===== config.mk =====
export PLATFORM = ihp-sg13g2
export DESIGN_NAME = glitch_free_clk_sel
export DESIGN_NICKNAME = d
export VERILOG_FILES = /design/src/rtl/glitch_free_clk_sel.sv
export SDC_FILE = /design/constraint.sdc
export NUM_CORES = 1
export LEC_CHECK = 0
export BUFFER_PORTS_ARGS = -buffer_cell sg13g2_buf_2
export CAP_MARGIN = 20
export CORE_AREA = 20 20 83 86
export DETAILED_ROUTE_END_ITERATION = 8
export DIE_AREA = 0 0 103 106
export PLACE_DENSITY_LB_ADDON = 0.25
export SLEW_MARGIN = 5
export SYNTH_ARGS = -nofsm -noshare
export SYNTH_HDL_FRONTEND = slang
export SYNTH_SLANG_ARGS = --single-unit

===== constraint.sdc =====
create_clock -name i_clk -period 1.4 [get_ports i_clk]
set_input_delay 0.28 -clock i_clk [delete_from_list [all_inputs] [get_ports i_clk]]
set_output_delay 0.28 -clock i_clk [all_outputs]
set_load 0.02 [all_outputs]

===== src/rtl/glitch_free_clk_sel.sv =====
// Glitch-free clock-source selector.
// Oversamples NUM_SRC slow clock-like inputs in the i_clk domain. It drives a
// registered copy of one of them on o_clk, and switches sources with a
// break-before-make sequence.
module glitch_free_clk_sel #(
    parameter int NUM_SRC       = 4,
    parameter int SYNC_STAGES   = 2,
    parameter int GAP_CYCLES    = 2,
    parameter int DRAIN_TIMEOUT = 64,
    parameter int SEL_W         = (NUM_SRC == 2) ? 1 : 2
) (
    input  logic               i_clk,
    input  logic               i_rst,
    input  logic [NUM_SRC-1:0] i_src,
    input  logic [SEL_W-1:0]   i_sel,
    output logic               o_clk,
    output logic [SEL_W-1:0]   o_cur,
    output logic               o_busy
);

    localparam int GAP_W = (GAP_CYCLES > 1) ? $clog2(GAP_CYCLES) : 1;
    localparam int TO_W  = (DRAIN_TIMEOUT > 1) ? $clog2(DRAIN_TIMEOUT) : 1;

    typedef enum logic [1:0] {
        ST_RUN   = 2'd0,
        ST_DRAIN = 2'd1,
        ST_GAP   = 2'd2,
        ST_ARM   = 2'd3
    } state_t;

    logic [NUM_SRC-1:0] sync_q [SYNC_STAGES];
    logic [NUM_SRC-1:0] s;
    logic               s_cur;
    logic               sel_ok;
    logic               gap_last;
    logic               to_last;

    state_t             state_q,  state_d;
    logic [SEL_W-1:0]   target_q, target_d;
    logic [SEL_W-1:0]   cur_q,    cur_d;
    logic               clk_q,    clk_d;
    logic               busy_q,   busy_d;
    logic [GAP_W-1:0]   gap_q,    gap_d;
    logic [TO_W-1:0]    to_q,     to_d;

    // Synchronizer chain: each source bit crosses through SYNC_STAGES flops.
    always_ff @(posedge i_clk) begin
        if (i_rst) begin
            for (int i = 0; i < SYNC_STAGES; i++) sync_q[i] <= '0;
        end else begin
            sync_q[0] <= i_src;
            for (int i = 1; i < SYNC_STAGES; i++) sync_q[i] <= sync_q[i-1];
        end
    end

    assign s        = sync_q[SYNC_STAGES-1];
    assign s_cur    = s[cur_q];
    // Out-of-range requests only exist when SEL_W can encode more than NUM_SRC.
    assign sel_ok   = (int'(i_sel) < NUM_SRC);
    assign gap_last = (gap_q == GAP_W'(GAP_CYCLES - 1));
    assign to_last  = (to_q == TO_W'(DRAIN_TIMEOUT - 1));

    // State, selection and output registers; reset parks in ARM on source 0.
    always_ff @(posedge i_clk) begin
        if (i_rst) begin
            state_q  <= ST_ARM;
            target_q <= '0;
            cur_q    <= '0;
            clk_q    <= 1'b0;
            busy_q   <= 1'b1;
            gap_q    <= '0;
            to_q     <= '0;
        end else begin
            state_q  <= state_d;
            target_q <= target_d;
            cur_q    <= cur_d;
            clk_q    <= clk_d;
            busy_q   <= busy_d;
            gap_q    <= gap_d;
            to_q     <= to_d;
        end
    end

    // Switch sequencer. DRAIN lets the old high phase finish, GAP holds low,
    // and ARM waits for the new source to be low so that its first high is whole.
    always_comb begin
        state_d  = state_q;
        target_d = target_q;
        cur_d    = cur_q;
        clk_d    = 1'b0;
        busy_d   = busy_q;
        gap_d    = gap_q;
        to_d     = to_q;
        case (state_q)
            ST_RUN: begin
                clk_d = s_cur;
                if (sel_ok && (i_sel != cur_q)) begin
                    target_d = i_sel;
                    busy_d   = 1'b1;
                    to_d     = '0;
                    state_d  = ST_DRAIN;
                end
            end
            ST_DRAIN: begin
                // A stuck-high source is cut after the timeout; that is the
                // only path that can truncate a high pulse.
                if (!s_cur || to_last) begin
                    gap_d   = '0;
                    state_d = ST_GAP;
                end else begin
                    clk_d = 1'b1;
                    to_d  = to_q + 1'b1;
                end
            end
            ST_GAP: begin
                if (gap_last) begin
                    cur_d   = target_q;
                    to_d    = '0;
                    state_d = ST_ARM;
                end else begin
                    gap_d = gap_q + 1'b1;
                end
            end
            ST_ARM: begin
                if (!s_cur || to_last) begin
                    busy_d  = 1'b0;
                    state_d = ST_RUN;
                end else begin
                    to_d = to_q + 1'b1;
                end
            end
            default: state_d = ST_ARM;
        endcase
    end

    assign o_clk  = clk_q;
    assign o_cur  = cur_q;
    assign o_busy = busy_q;

endmodule


* Yosys cells after proc, flatten, opt, wreduce, memory -nomap -nowiden
Memory sizes are Yosys's and may differ from the RTL's. Cells that the tools add are included.
Word-level totals: bits in writable memories 8, memories kept 1, output and inout bits 4, register bits after elaboration 15
Memory list:
- sync_q | depth 2, bits a word 4, rd ports 2, clocked after memory_dff 0, wr ports 2, RTL line 31 | logic [NUM_SRC-1:0] sync_q [SYNC_STAGES];
Operators by class: equal/unequal tests 10, mux-type cells 23, $add $sub $neg 2, reductions and logical operators 12, order comparisons 1, bitwise gates (word level) 2
Operators by type and width (number):
- $mux W6 | 3
- $pmux W6 S3 | 1
- $ne A2 B2 Y1 const B | 5
- $mux W1 | 8
- $mux W2 | 4
- $mux W4 | 2
- $pmux W2 S4 | 1
- $add A6 B1 Y6 const B | 1
- $eq A6 B6 Y1 const B | 1
- $pmux W1 S2 | 3
- $reduce_and A2 Y1 | 3
- $reduce_and A3 Y1 | 2
- $eq A2 B2 Y1 const B | 2
- $reduce_and A4 Y1 | 1
- $reduce_bool A2 Y1 | 2
- $lt A2 B3 Y1 const B | 1
- $bmux W1 S2 | 1
- $eq A2 B1 Y1 const B | 1
- $logic_not A2 Y1 | 1
- $ne A2 B2 Y1 | 1
- $or A1 B1 Y1 | 2
- $reduce_or A2 Y1 | 1
- $add A1 B1 Y1 const B | 1
- $logic_not A1 Y1 | 1
- $logic_or A1 B1 Y1 | 1

* Longest topological paths before layout
Gate-level depths: netlist of the first run. An unclocked memory read counts as a cell.
depth after elaboration 7, depth in mapped cells 5, gate-level depth less buffers 5

* Worst setup path after synthesis of the first run
OpenSTA, ideal clock, no wires.
kind flip-flop to flip-flop, start register cur_q[0], in the netlist o_cur[0], end register to_q[2], cell stages (with the launch flop) 5, path slack 0.290 ns, arrival time 0.991 ns, path buffers 0, data required time 1.281 ns, setup time 0.119 ns, path through dfrbpq_1 -> mux4_1 -> a221oi_1 -> o21ai_1 -> nand2_1
Between the ends: cells in the longest elaborated chain, start to end 6, elaborated cells on any way between the ends 8
Ends and longest elaborated chain:
- from (decl) | RTL line 40 | logic [SEL_W-1:0] cur_q, cur_d;
- from (signal assigned) | RTL line 76 | cur_q <= cur_d;
- $bmux W1 S2 | RTL line 57 | assign s_cur = s[cur_q];
- $mux W1 (not written as such) | RTL line 57
- $logic_not A1 Y1 | RTL line 107, 125
- $logic_or A1 B1 Y1 | RTL line 107, 125
- $ne A2 B2 Y1 (no source line)
- $reduce_and A3 Y1 (no source line) (*)
- to (signal assigned) | RTL line 80 | to_q <= to_d;
- to (decl) | RTL line 44 | logic [TO_W-1:0] to_q, to_d;
Mark *: on every way between the ends. The rest lies on a longest branch, timed or not. The select of a mux whose other input is x is not followed. A chain may end at the register's enable or synchronous reset.

* Worst setup path in the final report of the first run
start register to_q[0], end register to_q[2]
Between the ends: cells in the longest elaborated chain, start to end 4, elaborated cells on any way between the ends 7
Ends and longest elaborated chain:
- parallel branches: the longest is 4 deep, another holds $add A6 B1 Y6
Several ways; the timed one is not identified. The select of a mux whose other input is x is not followed.

==> flow_metrics.env, run 1 <==
export IMPL_slowest_delay_ns=0.33
export IMPL_clock_fmax_mhz=806
export IMPL_synth_area_mm2=0.00190
export IMPL_rows=16
export IMPL_drc=0
export IMPL_setup_viol=0
export IMPL_viasPerCell=5.34
export IMPL_die_width_um=103
export IMPL_tns_ns=0
export IMPL_cts_root_buf="buf_2"
export IMPL_path_cells="and4_2, a21oi_2, a221oi_1, o21ai_1, nand2_1"
export IMPL_path_clk_slew_ns=0.06
export IMPL_clock_path_buffers=2
export IMPL_drt_iter0_drc=50
export IMPL_r2r_slack_ns=0.16
export IMPL_cts_tree="done"
export IMPL_numCtsBuffers=5
export IMPL_numPortBuffers=11
export IMPL_postCtsHoldBufs=0
export IMPL_ys_seq_area_share_pct=59.4
export IMPL_metal4_length_um=33
export IMPL_grt_overflow=0
export IMPL_min_period_ns=1.24
export IMPL_syn_avg_cell_area_um2=19.2
export IMPL_relSlewSlack_pct=85.2
export IMPL_antenna_found_initial=0
export IMPL_path_class="register to register"
export IMPL_final_cell_mix="dfrbpq_1, tiehi, buf_2"
export IMPL_worstSetupStartpointType="register"
export IMPL_fin_nets=147
export IMPL_core_area_mm2=0.00377
export IMPL_antenna_cells=0
export IMPL_rsz0062_at_grt="no"
export IMPL_netlist_instances=99
export IMPL_peakVddDrop_uv=2430
export IMPL_drive_above_1_share_pct=14.5
export IMPL_routabilityCongestion=0.473
export IMPL_outcome="finished, final reports clean"
export IMPL_synth_top_cells_by_area="dfrbpq_1, nor2b_1, mux2_1, o21ai_1, nor2_1"
export IMPL_initial_core_util_pct=50.3
export IMPL_die_area_mm2=0.0109
export IMPL_clock_latency_ns=0.19
export IMPL_dp_hpwl_mm=1.94
export IMPL_worstPathMaxFanout=7
export IMPL_htreeDepth=2
export IMPL_netlist_area_leader_share_pct=59.4
export IMPL_yosysTopAreaCell="dfrbpq_1"
export IMPL_drv_fanout=0
export IMPL_syn_to_final_growth_pct=16.3
export IMPL_metal3WireLength_mm=1.06
export IMPL_taps=0
export IMPL_clock_sinks=23
export IMPL_cp_num_buf_inv=0
export IMPL_hold_viol_final=0
export IMPL_ys_ff_latch=23
export IMPL_yosysUniqueCellTypes=25
export IMPL_worst_pin_slew_ns=0.370
export IMPL_die_h_um=106
export IMPL_maxCapViolations=0
export IMPL_first_global_vias=769
export IMPL_slowest_stage="a221oi_1"
export IMPL_hp_class="primary input to register"
export IMPL_drv_slew=0
export IMPL_wl_metal2_mm=1.42
export IMPL_vias=737
export IMPL_end_kind="register"
export IMPL_crit_arrival_ns=1.32
export IMPL_grt_pass1_wl_mm=4.32
export IMPL_pin_count=12
export IMPL_ctsResizeCount=0
export IMPL_skew_ns=0.00495
export IMPL_synth_warnings=1
export IMPL_path_delay_family="compound AO/OA/AOI/OAI gates"
export IMPL_post_route_period_util_pct=88.6
export IMPL_final_util_pct=58.5
export IMPL_grt_max_degree=9
export IMPL_power_density_mw_per_mm2=564
export IMPL_wl_mm=2.52
export IMPL_cts_setup_buffers=0
export IMPL_wl_per_cell_um=18.2
export IMPL_ant_nets=0
export IMPL_gr_usage_all_layers_pct=3.63
export IMPL_cp_required_ns=1.48
export IMPL_p_leak_nw=105
export IMPL_firstDrtPassIters=4
metal layers:
metal   share of wire (%)  global-route usage, %  vias to the layer above
Metal5                  0                      0                        -
Metal4                1.3                      0                        0
Metal3                 42                   5.66                       12
Metal2                 56                   9.43                      315
Metal1                  -                      -                      410
worst paths after layout:
kind                startpoint           end  depth (start not counted)
setup / recovery       to_q[0]       to_q[2]                          5
hold / removal           i_rst         o_clk                          2
setup reg to reg       to_q[0]       to_q[2]                          5
hold reg to reg   sync_q[0][2]  sync_q[0][6]                          1
registers in the layout, indices dropped and copies added (netlist names):
signal,cells
gap_last,1
o_busy,1
o_clk,1
o_cur,2
state_q,2
sync_q,8
target_q,2
to_q,6
through the flow:
stage	setup WS [ns]	hold WS (ns)	instance area (µm²)	total power [mW]	instances
final	0.159	0.234	2210	1.24	138
after global routing	0.0648	0.207	2210	1.29	138
after CTS	0.167	0.226	2210	1.25	138
after detailed placement	0.171	0.251	2160	1.06	132
after global placement	0.174	0.248	2160	1.06	132
after floorplan	0.290	0.246	2060	1.03	121
power by group:
part / internal (mW) / switching [mW]
registers: 0.924 / 0.0228
logic: 0.0464 / 0.0525
clock network: 0.0735 / 0.125
total: 1.04 / 0.201
cells by family after synthesis:
group,synth area share (%)
compound gates,8.60
buf+inv,2.58
flops,59.4
xor+xnor,2.29
simple gates,20.0
mux,6.79
other cells,0.382
cell type report:
cell class              instances  area (µm²)
multi-input cells              67         715
fillers                       212        1570
clock buffers                   5        45.4
inverters                       6        34.5
repair buffers                 13         114
flip-flops and latches         23        1130
clock inverters                 1        5.44
tie cells                      23         167
synth_stat cells:
master and instances:
xor2_1 3, nand3b_1 2, o21ai_1 8, and2_1 1
nand2_1 5, nor2_1 7, dfrbpq_1 23, a21oi_2 1
a21oi_1 4, nand4_1 2, nand2b_1 4, and4_2 1
nor2b_1 12, inv_1 5, nor3_1 3, a22oi_1 1
nand3_1 3, inv_2 1, a221oi_1 2, nor2_2 1
mux2_1 5, or2_1 1, mux4_1 1, tiehi 1
buf_1 2
No activity file was read; power rests on OpenSTA's default activity.
==> run 2, diff against run 1 <==
==> constraint.sdc (replaced) <==
create_clock -name i_clk -period 1.4 [get_ports i_clk]
set_input_delay 0.07 -clock i_clk [delete_from_list [all_inputs] [get_ports i_clk]]
set_output_delay 0.07 -clock i_clk [all_outputs]
set_load 0.02 [all_outputs]
==> flow_metrics.env, run 2 (synthesis results as in run 1) <==
export IMPL_crit_arrival_ns=1.30
export IMPL_clock_path_buffers=2
export IMPL_grt_overflow=0
export IMPL_worst_pin_slew_ns=0.371
export IMPL_viasPerCell=5.24
export IMPL_max_flop_register="sync_q"
export IMPL_nFillCells=196
export IMPL_path_clk_slew_ns=0.06
export IMPL_metal3WireLength_mm=1.08
export IMPL_pwr_share_comb_pct=8.4
export IMPL_setup_viol=0
export IMPL_seqPwrFrac_pct=75.4
export IMPL_outcome="finished, final reports clean"
export IMPL_wl_mm=2.59
export IMPL_worstSetupStartpoint="to_q[0]"
export IMPL_clkPwrFrac_pct=16.2
export IMPL_dpl_cell_area_mm2=0.00216
export IMPL_die_h_um=106
export IMPL_metal4_length_um=67
export IMPL_rsz0062_at_grt="no"
export IMPL_clock_sinks=23
export IMPL_slowest_stage="a221oi_1"
export IMPL_hp_class="primary input to register"
export IMPL_timing_rr_start="to_q[0]"
export IMPL_top_regs="sync_q x8, to_q x6"
export IMPL_hold_viol_final=0
export IMPL_path_class="register to register"
export IMPL_wl_per_cell_um=18.4
export IMPL_core_area_mm2=0.00377
export IMPL_skew_ns=0.00602
export IMPL_cp_num_buf_inv=0
export IMPL_post_route_period_util_pct=87.1
export IMPL_drive_above_1_share_pct=14.2
export IMPL_stdcell_area_mm2=0.00226
export IMPL_peakVddDrop_uv=4910
export IMPL_gr_usage_all_layers_pct=3.71
export IMPL_pin_count=12
export IMPL_power_density_mw_per_mm2=556
export IMPL_clock_fmax_mhz=820
export IMPL_die_width_um=103
export IMPL_final_cell_mix="dfrbpq_1, tiehi, buf_2"
export IMPL_largest_reg_flops=8
export IMPL_worst_r2r_cell_count=5
export IMPL_vias=739
export IMPL_worstSetupStartpointType="register"
export IMPL_grt_max_degree=9
export IMPL_path_depth=5
export IMPL_antenna_cells=0
export IMPL_firstDrtPassIters=4
export IMPL_path_cells="and4_2, a21oi_2, a221oi_1, o21ai_1, nand2_1"
export IMPL_switching_power_mw=0.206
export IMPL_cts_root_buf="buf_2"
export IMPL_clock_latency_ns=0.20
export IMPL_htreeDepth=2
export IMPL_hold_depth=2
export IMPL_numPortBuffers=11
export IMPL_rows=16
export IMPL_relSlewSlack_pct=85.2
export IMPL_drv_slew=0
export IMPL_intPower_mw=1.05
export IMPL_worstPathMaxFanout=7
export IMPL_syn_to_final_growth_pct=18.9
export IMPL_routabilityCongestion=0.483
export IMPL_die_area_mm2=0.0109
export IMPL_tns_ns=0
export IMPL_cts_tree="done"
export IMPL_min_period_ns=1.22
export IMPL_drt_iter0_drc=56
export IMPL_p_leak_nw=105
export IMPL_taps=0
export IMPL_end_kind="register"
export IMPL_antenna_found_initial=0
export IMPL_drv_fanout=0
export IMPL_initial_core_util_pct=50.3
export IMPL_cp_required_ns=1.48
export IMPL_drc=0
export IMPL_numCtsBuffers=5
export IMPL_ctsResizeCount=0
export IMPL_path_delay_family="compound AO/OA/AOI/OAI gates"
export IMPL_fin_nets=150
export IMPL_dp_hpwl_mm=1.96
export IMPL_wl_metal2_mm=1.44
export IMPL_maxCapViolations=0
export IMPL_min_from="i_src[0]"
export IMPL_p_sw_share_pct=16.5
export IMPL_first_global_vias=742
export IMPL_slowest_delay_ns=0.33
export IMPL_grt_pass1_wl_mm=4.28
export IMPL_ant_nets=0
==> run 2: changes by cell type in the layout (fill, tap and decap cells not counted), sizes merged <==
cell / delta
dlygate4sd3: +3
==> run 2: area by class of cell <==
cell class                 instances  area (µm²)  area share, %
tie                               23         167           7.40
timing repair buffer              16         163           7.23
sequential                        23        1130           49.9
inverter                           6        34.5           1.53
clock buffer                       5        45.4           2.01
multi-input combinational         67         715           31.7
clock inverter                     1        5.44          0.241
==> run 2: worst reg2reg max path, stage delays in order, from the launching register on <==
cell,delay (ns)
dfrbpq_1,0.26
and4_2,0.25
a21oi_2,0.07
a221oi_1,0.33
o21ai_1,0.13
nand2_1,0.05
==> run 2: power by group through the flow <==
stage | registers, mW | clock network [mW] | logic [mW]
after floorplan | 0.960 | 0 | 0.0727
after global placement | 0.962 | 0 | 0.0976
after detailed placement | 0.963 | 0 | 0.0994
after CTS | 0.946 | 0.215 | 0.100
after global routing | 0.947 | 0.236 | 0.117
final | 0.947 | 0.203 | 0.105
==> run 2: layer usage <==
| layer | track usage [%] | part of all wire [%] | vias to the layer above |
|---|---|---|---|
| Metal4 | 0 | 2.6 | 0 |
| Metal1 | - | - | 418 |
| Metal5 | 0 | 0 | - |
| Metal3 | 5.63 | 42 | 18 |
| Metal2 | 9.84 | 56 | 303 |
==> run 2: through the flow <==
stage | setup slack [ns] | total power [mW] | cells | util, % | hold slack, ns
final | 0.181 | 1.25 | 141 | 59.8 | 0.0187
after global routing | 0.0806 | 1.30 | 141 | 59.8 | 0.00140
after CTS | 0.181 | 1.26 | 138 | 58.5 | 0.00494
after detailed placement | 0.205 | 1.06 | 132 | 57.2 | 0.225
after global placement | 0.224 | 1.06 | 132 | 57.2 | 0.225
after floorplan | 0.290 | 1.03 | 121 | - | 0.160
==> run 2: worst paths after layout <==
check,end,slack [ns]
worst min register to register,sync_q[0][4],0.26
worst max-delay path,to_q[2],0.18
worst min-delay path,sync_q[0][0],0.02
worst max register to register,to_q[2],0.18
==> run 2: timing repair <==
| action | CTS | global route |
|---|---|---|
| hold endpoints to repair | 0 | 3 |
| hold buffers | 0 | 3 |
| setup buffers | 0 | 0 |
==> run 3, diff against run 2 <==
--- a/config.mk
+++ b/config.mk
@@ -11,6 +11,7 @@
 export DETAILED_ROUTE_END_ITERATION = 8
 export DIE_AREA = 0 0 103 106
 export PLACE_DENSITY_LB_ADDON = 0.25
+export REMOVE_ABC_BUFFERS = 1
 export SLEW_MARGIN = 5
 export SYNTH_ARGS = -nofsm -noshare
 export SYNTH_HDL_FRONTEND = slang
==> constraint.sdc (replaced) <==
create_clock -name i_clk -period 1.05 [get_ports i_clk]
set_input_delay 0.0525 -clock i_clk [delete_from_list [all_inputs] [get_ports i_clk]]
set_output_delay 0.0525 -clock i_clk [all_outputs]
set_load 0.02 [all_outputs]
==> flow_metrics.env, run 3 (synthesis results as in run 1) <==
export IMPL_intPower_mw=1.41
export IMPL_htreeDepth=2
export IMPL_hp_class="primary input to register"
export IMPL_syn_to_final_growth_pct=24.2
export IMPL_stdcell_area_mm2=0.00236
export IMPL_viasPerCell=5.14
export IMPL_drc=0
export IMPL_seqPwrFrac_pct=74.7
export IMPL_numPortBuffers=11
export IMPL_hold_viol_final=0
export IMPL_cp_required_ns=1.11
export IMPL_skew_ns=0.00261
export IMPL_grt_pass1_wl_mm=4.67
export IMPL_final_cell_mix="tiehi, dfrbpq_1, buf_2"
export IMPL_worst_pin_slew_ns=0.184
export IMPL_drive_above_1_share_pct=18.5
export IMPL_maxCapViolations=0
export IMPL_ant_nets=0
export IMPL_cts_root_buf="buf_2"
export IMPL_firstDrtPassIters=4
export IMPL_cp_num_buf_inv=2
export IMPL_dp_hpwl_mm=2.01
export IMPL_final_common_cell="tiehi"
export IMPL_rows=16
export IMPL_slowest_stage="dfrbpq_1"
export IMPL_drt_iter0_drc=64
export IMPL_pwr_share_comb_pct=9.2
export IMPL_pin_count=12
export IMPL_drv_fanout=0
export IMPL_grt_overflow=0
export IMPL_fin_nets=160
export IMPL_worstPathMaxFanout=5
export IMPL_die_width_um=103
export IMPL_worstSetupStartpointType="register"
export IMPL_die_h_um=106
export IMPL_largest_reg_flops=8
export IMPL_dp_slack_ns=0.00820
export IMPL_peakVddDrop_uv=6790
export IMPL_wl_mm=2.69
export IMPL_clock_path_buffers=2
export IMPL_setup_viol=0
export IMPL_outcome="finished, final reports clean"
export IMPL_numCtsBuffers=5
export IMPL_path_delay_family="compound AO/OA/AOI/OAI gates"
export IMPL_antenna_cells=0
export IMPL_slowest_delay_ns=0.23
export IMPL_p_leak_nw=101
export IMPL_drv_slew=0
export IMPL_core_area_mm2=0.00377
export IMPL_switching_power_mw=0.282
export IMPL_initial_core_util_pct=50.3
export IMPL_metal4_length_um=41
export IMPL_layout_setup_ws_ns=0.00809
export IMPL_grt_max_degree=8
export IMPL_routabilityCongestion=0.488
export IMPL_first_global_vias=807
export IMPL_relSlewSlack_pct=92.7
export IMPL_tns_ns=0
export IMPL_post_route_period_util_pct=99.2
export IMPL_metal3WireLength_mm=1.15
export IMPL_antenna_found_initial=0
export IMPL_rsz0062_at_grt="yes"
export IMPL_clkPwrFrac_pct=16.1
export IMPL_path_class="register to register"
export IMPL_path_clk_slew_ns=0.06
export IMPL_clock_fmax_mhz=960
export IMPL_end_kind="register"
export IMPL_cts_tree="done"
export IMPL_vias=776
export IMPL_clock_sinks=23
export IMPL_taps=0
export IMPL_wl_per_cell_um=17.8
export IMPL_power_total_mw=1.69
export IMPL_crit_arrival_ns=1.11
export IMPL_wl_metal2_mm=1.50
export IMPL_power_density_mw_per_mm2=717
export IMPL_gr_usage_all_layers_pct=3.91
export IMPL_max_flop_register="sync_q"
export IMPL_path_cells="and4_2, a21oi_2, a221oi_1, buf_2, inv_2, o21ai_1"
export IMPL_p_sw_share_pct=16.7
export IMPL_top_regs="sync_q x8, to_q x6"
export IMPL_die_area_mm2=0.0109
export IMPL_min_period_ns=1.04
export IMPL_dpl_cell_area_mm2=0.00220
export IMPL_clock_latency_ns=0.19
## run 3: metrics by stage
step                      hold slack (ns)  std cells  util [%]
after CTS                         0.00363        147      61.1
final                              0.0149        151      62.5
after detailed placement            0.207        138      58.4
after global routing               0.0104        151      62.5
after global placement              0.206        138      58.4
after floorplan                     0.105        119         -
## run 3: per-layer routing
metal,track usage [%],part of all wire [%]
Metal5,0,0
Metal4,0,1.5
Metal3,6.02,43
Metal2,10.3,56
## run 3: power by group through the flow
stage | logic [mW] | clock network [mW] | registers (mW)
2_1_floorplan | 0.0923 | 0 | 1.28
3_3_place_gp | 0.138 | 0 | 1.28
3_5_place_dp | 0.141 | 0 | 1.28
4_1_cts | 0.149 | 0.287 | 1.26
5_1_grt | 0.173 | 0.317 | 1.26
6_report | 0.155 | 0.273 | 1.26
## run 3: area by class of cell
cell class	instances	area [µm²]
Fill cell	188	1420
Timing Repair Buffer	26	249
Tie cell	23	167
Inverter	6	34.5
Clock inverter	1	5.44
Multi-Input combinational cell	67	722
Sequential cell	23	1130
Clock buffer	5	45.4
## run 3: worst register-to-register path, stage by stage, from the launching register on
cell,delay (ns)
dfrbpq_1,0.23
and4_2,0.21
a21oi_2,0.06
a221oi_1,0.15
buf_2,0.14
inv_2,0.04
o21ai_1,0.08
## run 3: final timing paths
kind / slack (ns) / end / cells after the start / startpoint
hold reg to reg: 0.27 / sync_q[0][7] / 1 / sync_q[0][3]
setup reg to reg: 0.008 / to_q[3] / 6 / to_q[3]
hold / removal: 0.01 / gap_last / 2 / i_rst
setup / recovery: 0.008 / to_q[3] / 6 / to_q[3]
## run 3: timing repair
item / CTS / global route
endpoints found under the hold margin: 3 / 1
endpoints found under the setup margin: 2 / 10
pin swaps: 0 / 4
hold buffers: 3 / 1
setup buffers: 0 / 3
gates resized for setup: 1 / 6
